===== src/rtl/reset_sequencer.sv =====
// reset_sequencer: board-level reset controller. Waits for PLL lock, holds
// all domains for POR_CYCLES, then releases NUM_DOMAINS resets in index
// order STAGGER_CYCLES apart. Re-enters reset on PLL loss, a debounced
// button press or a software request; records the cause and counts events.
// Ports:
//   clk, reset_i (async active-high)      clock and master reset
//   pll_locked_i, btn_i (asynchronous)    lock indication, raw button
//   sw_reset_req_i                        software reset request
//   reset_o[NUM_DOMAINS], ready_o         per-domain resets, all-released
//   reset_cause_o[2], reset_count_o[8]    last cause, saturating event count
module reset_sequencer #(
   parameter int NUM_DOMAINS     = 2,
   parameter int POR_CYCLES      = 31,
   parameter int STAGGER_CYCLES  = 16,
   parameter int DEBOUNCE_CYCLES = 65536,
   parameter bit BTN_ACTIVE_HIGH = 1'b1
) (
   input  logic                   clk,
   input  logic                   reset_i,
   input  logic                   pll_locked_i,
   input  logic                   btn_i,
   input  logic                   sw_reset_req_i,
   output logic [NUM_DOMAINS-1:0] reset_o,
   output logic                   ready_o,
   output logic [1:0]             reset_cause_o,
   output logic [7:0]             reset_count_o
);

   localparam int PW = (POR_CYCLES > 1) ? $clog2(POR_CYCLES) : 1;
   localparam int SW = (STAGGER_CYCLES > 1) ? $clog2(STAGGER_CYCLES) : 1;
   localparam int DW = (DEBOUNCE_CYCLES > 1) ? $clog2(DEBOUNCE_CYCLES) : 1;

   localparam logic [PW-1:0] POR_MAX = PW'(POR_CYCLES - 1);
   localparam logic [SW-1:0] STG_MAX = SW'(STAGGER_CYCLES - 1);
   localparam logic [DW-1:0] DB_MAX  = DW'(DEBOUNCE_CYCLES - 1);

   localparam logic [NUM_DOMAINS-1:0] ALL_ON = {NUM_DOMAINS{1'b1}};
   // Pattern after domain 0 is released; all zero when NUM_DOMAINS == 1.
   localparam logic [NUM_DOMAINS-1:0] FIRST  = ALL_ON << 1;

   localparam logic [1:0] S_WAIT = 2'd0;
   localparam logic [1:0] S_HOLD = 2'd1;
   localparam logic [1:0] S_REL  = 2'd2;
   localparam logic [1:0] S_RUN  = 2'd3;

   localparam logic [1:0] C_POR = 2'd0;
   localparam logic [1:0] C_PLL = 2'd1;
   localparam logic [1:0] C_BTN = 2'd2;
   localparam logic [1:0] C_SW  = 2'd3;

   logic [1:0]             state;
   logic                   lock_s1, lock_s2;
   logic                   btn_s1, btn_s2;
   logic                   btn_n, btn_db;
   logic [DW-1:0]          db_cnt;
   logic                   sw_prev;
   logic [PW-1:0]          hc;
   logic [SW-1:0]          sc;
   logic [NUM_DOMAINS-1:0] rel_next;
   logic                   db_rise, trig_pll, trig_btn, trig_sw;
   logic                   trig_any, active;
   logic [1:0]             trig_cause;

   always_ff @(posedge clk or posedge reset_i) begin
      if (reset_i) begin
         lock_s1 <= 1'b0;
         lock_s2 <= 1'b0;
         btn_s1  <= 1'b0;
         btn_s2  <= 1'b0;
         sw_prev <= 1'b0;
      end else begin
         lock_s1 <= pll_locked_i;
         lock_s2 <= lock_s1;
         btn_s1  <= btn_i;
         btn_s2  <= btn_s1;
         sw_prev <= sw_reset_req_i;
      end
   end

   assign btn_n = BTN_ACTIVE_HIGH ? btn_s2 : ~btn_s2;

   // Counter only runs while the synced value differs from the debounced
   // one; any bounce back to the debounced value reloads it.
   always_ff @(posedge clk or posedge reset_i) begin
      if (reset_i) begin
         btn_db <= 1'b0;
         db_cnt <= '0;
      end else if (btn_n == btn_db) begin
         db_cnt <= '0;
      end else if (db_cnt == DB_MAX) begin
         btn_db <= btn_n;
         db_cnt <= '0;
      end else begin
         db_cnt <= db_cnt + DW'(1);
      end
   end

   // Press is flagged on the cycle the debounced value is about to rise,
   // so the reset lands on the same edge as the debounced update.
   assign db_rise  = btn_n & ~btn_db & (db_cnt == DB_MAX);
   // Lock and button were both good on HOLD entry, so a low level here
   // is necessarily a falling edge.
   assign trig_pll = ~lock_s2;
   assign trig_btn = db_rise;
   assign trig_sw  = sw_reset_req_i & ~sw_prev;
   assign trig_any = trig_pll | trig_btn | trig_sw;
   assign active   = (state != S_WAIT);

   assign trig_cause = trig_pll ? C_PLL :
                       trig_btn ? C_BTN : C_SW;

   assign rel_next = reset_o << 1;

   always_ff @(posedge clk or posedge reset_i) begin
      if (reset_i) begin
         state         <= S_WAIT;
         reset_o       <= ALL_ON;
         ready_o       <= 1'b0;
         reset_cause_o <= C_POR;
         reset_count_o <= 8'd0;
         hc            <= '0;
         sc            <= '0;
      end else if (active && trig_any) begin
         state         <= S_WAIT;
         reset_o       <= ALL_ON;
         ready_o       <= 1'b0;
         reset_cause_o <= trig_cause;
         if (reset_count_o != 8'hFF)
            reset_count_o <= reset_count_o + 8'd1;
      end else begin
         unique case (state)
            S_WAIT: begin
               reset_o <= ALL_ON;
               ready_o <= 1'b0;
               if (lock_s2 && !btn_db) begin
                  state <= S_HOLD;
                  hc    <= '0;
               end
            end
            S_HOLD: begin
               if (hc == POR_MAX) begin
                  reset_o <= FIRST;
                  hc      <= '0;
                  sc      <= '0;
                  if (FIRST == '0) begin
                     ready_o <= 1'b1;
                     state   <= S_RUN;
                  end else begin
                     state   <= S_REL;
                  end
               end else begin
                  hc <= hc + PW'(1);
               end
            end
            S_REL: begin
               if (sc == STG_MAX) begin
                  sc      <= '0;
                  reset_o <= rel_next;
                  if (rel_next == '0) begin
                     ready_o <= 1'b1;
                     state   <= S_RUN;
                  end
               end else begin
                  sc <= sc + SW'(1);
               end
            end
            S_RUN: begin
               reset_o <= '0;
               ready_o <= 1'b1;
            end
            default: state <= S_WAIT;
         endcase
      end
   end

endmodule


===== config.mk =====
export PLATFORM = asap7
export DESIGN_NAME = reset_sequencer
export DESIGN_NICKNAME = d
export VERILOG_FILES = /design/src/rtl/reset_sequencer.sv
export SDC_FILE = /design/constraint.sdc
export NUM_CORES = 1
export LEC_CHECK = 0
export ABC_AREA = 1
export BUFFER_PORTS_ARGS = -buffer_cell BUFx2_ASAP7_75t_R
export CELL_PAD_IN_SITES_DETAIL_PLACEMENT = 0
export CELL_PAD_IN_SITES_GLOBAL_PLACEMENT = 1
export CORE_AREA = 1.2 1.2 11.4 11.6
export CORNER = WC
export DETAILED_ROUTE_END_ITERATION = 10
export DIE_AREA = 0 0 12.6 12.8
export PLACE_DENSITY_LB_ADDON = 0.1
export SKIP_LAST_GASP = 1
export SLEW_MARGIN = 20
export SYNTH_ARGS = -nofsm -noshare
export SYNTH_HDL_FRONTEND = slang
export SYNTH_SLANG_ARGS = --single-unit

===== constraint.sdc =====
# times in ps, capacitances in fF
create_clock -name clk -period 630 [get_ports clk]
set_input_delay 126 -clock clk [delete_from_list [all_inputs] [get_ports clk]]
set_output_delay 126 -clock clk [all_outputs]
set_load 1 [all_outputs]

# Yosys cells after proc, flatten, opt, wreduce, memory -nomap -nowiden
# Index checks and enable logic that the tools add are counted.
[classes]
n_addsub = 4
n_eq_ne = 14
n_mux = 23
bitwise = 10
n_reduce_logical = 17
[op_table]
columns = ["op", "count"]
rows = [
  ["$mux 16", 2],
  ["$add 16x1->16 const B", 1],
  ["$eq 16x16->1 const B", 1],
  ["$mux 2", 8],
  ["$ne 3x3->1 const B", 4],
  ["$mux 5", 2],
  ["$pmux 5 s2", 1],
  ["$reduce_and 3->1", 3],
  ["$add 8x1->8 const B", 1],
  ["$mux 4", 2],
  ["$ne 8x8->1 const B", 1],
  ["$pmux 2 s4", 1],
  ["$pmux 4 s2", 1],
  ["$reduce_bool 4->1", 2],
  ["$pmux 2 s3", 1],
  ["$reduce_and 2->1", 3],
  ["$reduce_bool 2->1", 3],
  ["$add 5x1->5 const B", 1],
  ["$eq 5x5->1 const B", 1],
  ["$not 1->1", 5],
  ["$reduce_and 5->1", 1],
  ["$add 4x1->4 const B", 1],
  ["$eq 2x2->1 const B", 2],
  ["$eq 4x4->1 const B", 1],
  ["other kinds (10)", 19],
]
[totals]
reg_bits = 46
input_bits = 5
output_inout_bits = 13
wordCells = 82

# Longest topological paths before layout
[logic_depth]
word_depth = 8
ltp_mapped = 9
mapped_depth_nobuf = 9

# Worst setup path after synthesis
# No wires, ideal clock.
[synth_path]
path_type = "register -> register"
start = "register db_cnt[2]"
end = "register reset_count_o[0]"
setup_time_ps = 36.1
arrival_ps = 415.3
t_required_ps = 593.9
path_slack_ps = 178.5
path_stages_with_launch = 9
path_buffers = 0
period_less_slack_ps = 451.5
cell_sequence = "DFFASRHQNx1 > NOR2x2 > NAND2x2 > NOR2x2 > NAND2x2 > OAI21x1 > NAND2x2 > OAI21x1 > NAND2x2"
[synth_between]
elab_chain_cells = 6
[synth_rtl]
columns = ["element", "line", "text"]
rows = [
  ["start, declared", "55", "logic [DW-1:0] db_cnt;"],
  ["start signal, assigned", "94", "db_cnt <= db_cnt + DW'(1);"],
  ["$eq 16x16->1", "100", "assign db_rise = btn_n & ~btn_db & (db_cnt == DB_MAX);"],
  ["$and 1x1->1", "100", ""],
  ["$or 1x1->1 (2 in series)", "106", "assign trig_any = trig_pll | trig_btn | trig_sw;"],
  ["$logic_and 1x1->1", "123", "end else if (active && trig_any) begin"],
  ["$reduce_and 2->1 (no source line)", "--", ""],
  ["end signal, assigned", "129", "reset_count_o <= reset_count_o + 8'd1;"],
  ["end, declared", "26", "output logic [7:0] reset_count_o"],
]
# Every way passes these cells.
# A chain may end at the register's enable or synchronous reset.

# Worst setup path in the final report
[layout_path]
start = "register db_cnt[4]"
end = "register reset_count_o[0]"
# Same word-level chain as after synthesis.

==> summary.txt <==
P&R area growth vs syn: 15.38%
CP endpoint kind: register
main area contributors after synthesis: DFFASRHQNx1 43%, NAND2x1 10%, OAI21x1 6.7%
Avg Vias per Cell: 5.716
final setup violating endpoints: 0
root buf cell: BUFx2
max-cap violations: 0
crit path launch type: register
GR Util All Layers: 4.936%
ant diodes: 0
first-pass GRT wire length: 1053 um
VDD IR max: 1.455 mV
Die Ht: 12.80 um
CTS Buf Count: 5
synth warn: 1
# rows: 37
Hold Path Class: in2reg
Die Width: 12.60 um
Tmin final: 497.2 ps
DRT Pass-1 Iters: 2
Synth cell types: 26
Tcrit/Tclk final: 78.92%
I/O pins: 18
Vias: 2452
final wirelength: 615 um
sequential area share after synthesis: 43.29%
placed inst area: 45.30 um2
share of cells above drive strength 1: 18.31%
R2R cell count: 8
GRT overflow: 0
H-tree depth: 2
Port Buffers: 17
gpl congestion: 0.5226
Final nets: 360
core area: 101.4 um2
final non-filler cell area: 46.48 um2
Starting Density: 39.72%
area of the die: 161.3 um2
pwr/cell area: 4615 nW/um2
synthesized cell area: 40.29 um2
mean post-synth cell area: 0.1404 um2
hold-fix buffer count after cts: 0
setup tns final: 0 ps
RSZ-0062 raised after global routing: no
CTS tree: done
outcome: finished clean
DRT antenna net count: 0
hold path cells: 1
#FFs+latches synth: 46
Slew headroom: 42.21%
cts repair resizes: 0
Gate Count Post-Synth: 287
Final Skew: 9.441 ps
final hold vios: 0
pin count of the biggest net entering global routing: 35
top cell type's share of synthesized area: 43.29%
Worst Tran Pin Value: 184.9 ps
DRC Markers: 0
CTS max path bufs: 2
clk slew on worst S/H paths: 63 ps
worst endpoint data arrival time: 555 ps
Routed WL per cell: 1.434 um
Worst-Skew Late Latency: 83 ps
CP Max Fanout: 9
Post-CTS Setup Bufs: 0
Fill cells: 565
initial drt markers: 71
HPWL Detailed: 450.7 um
vias in the first global route: 2251
Final Slew Violations: 0
top cell type by total area after synthesis: DFFASRHQNx1
hold_ws: 31.19 ps
critical path class: reg2reg
WP data required: 687 ps
CTS Sinks: 46
post-route core utilization: 45.83%
Max Clk Rate: 2011 MHz
static leakage: 402.3 nW
## sequential cells by signal, summed over array words and instances (netlist names)
| name | cells |
|---|---|
| btn_db | 1 |
| btn_n | 1 |
| btn_s1 | 1 |
| db_cnt | 16 |
| hc | 5 |
| lock_s1 | 1 |
| lock_s2 | 1 |
| ready_o | 1 |
| reset_cause_o | 2 |
| reset_count_o | 8 |
| reset_o | 2 |
| sc | 4 |
| state | 2 |
| sw_prev | 1 |
## power by group
part           switching, W  internal (W)
Clock             0.0000207     0.0000168
Sequential        0.0000135     0.0000663
Combinational     0.0000590     0.0000379
Total             0.0000931      0.000121
## layer usage
metal / GRT usage, % / wire [um] / share of wire, %
M5: 1.214 / 13 / 2.1
M7: 0 / 0 / 0
M2: 11.82 / 278 / 45
M4: 1.427 / 25 / 4.1
M3: 9.607 / 298 / 48
M6: 0 / 0 / 0
## metrics by stage
step	power, W	worst slack [ps]	cells
after global placement	0.0001791	145.1	420
final	0.0002145	132.8	429
after floorplan	0.0001659	178.5	332
after global routing	0.0002257	106.0	429
after detailed placement	0.0001792	134.6	420
after CTS	0.0002167	129.5	427
## cells by family after synthesis
logic type	synth area share [%]
buf+inv	6.840
simple gates	33.51
xor+xnor	3.583
other cells	0.1086
flops	43.29
compound gates	12.67
## synth_stat cells
master	instances
OAI21x1	23
OA211x2	1
INVx5	1
AO21x1	13
DFFASRHQNx1	46
NAND2x1	48
BUFx2	3
OAI22x1	1
INVx2	6
INVx1	39
OR4x2	1
XOR2x2	8
NOR2x1	26
AND3x1	17
TIEHIx1	1
BUFx6f	1
AND2x2	2
NAND2x2	10
NAND3x1	14
BUFx4f	2
NOR2x2	3
AOI21x1	7
OR3x1	9
NOR3x1	2
XNOR2x2	1
OA21x2	2
## cell type report
| cell class | count | area [um2] | area share (%) |
|---|---|---|---|
| multi-input cells | 188 | 20.05 | 43.13 |
| flip-flops and latches | 46 | 17.44 | 37.52 |
| inverters | 46 | 2.172 | 4.674 |
| well taps | 74 | 2.158 | 4.642 |
| tie cells | 46 | 2.012 | 4.329 |
| repair buffers | 22 | 1.881 | 4.046 |
| clock buffers | 7 | 0.7727 | 1.662 |
## worst max-delay path, stage by stage (launching register included)
cell and delay, ps:
DFFASRHQNx1 121, NOR2x1 34, NAND2x1 45, NOR2x2 39, NAND2x2 45, OAI21x1 59
NAND2x2 69, OAI21x1 33, NAND2x2 23
## cell usage in the layout, fill, tap and decap left out, types with 2 or more instances in the layout
cell	instances
NAND2x1	48
NOR2x2	3
NOR2x1	26
OA21x2	2
AND3x1	17
BUFx2	24
NAND3x1	14
XOR2x2	8
DFFASRHQNx1	46
NAND2x2	10
BUFx10	4
OR3x1	9
AOI21x1	7
NOR3x1	2
INVx1	38
OAI21x1	23
INVx2	7
AO21x1	13
AND2x2	2
TIEHIx1	46
## worst paths after layout
| check | start | to | slack (ps) |
|---|---|---|---|
| worst min-delay path | pll_locked_i | lock_s1$_DFF_PP0_ | 31 |
| worst min register to register | btn_s1$_DFF_PP0_ | btn_n$_DFF_PP0_ | 65 |
| worst max register to register | db_cnt[4]$_DFF_PP0_ | reset_count_o[0]$_DFFE_PP0P_ | 133 |
| worst max-delay path | db_cnt[4]$_DFF_PP0_ | reset_count_o[0]$_DFFE_PP0P_ | 133 |
| max in group asynchronous | reset_i | db_cnt[8]$_DFF_PP0_ | 449 |
| min in group asynchronous | reset_i | hc[2]$_DFFE_PP0P_ | 36 |
Power figures use the tool's default switching activity.
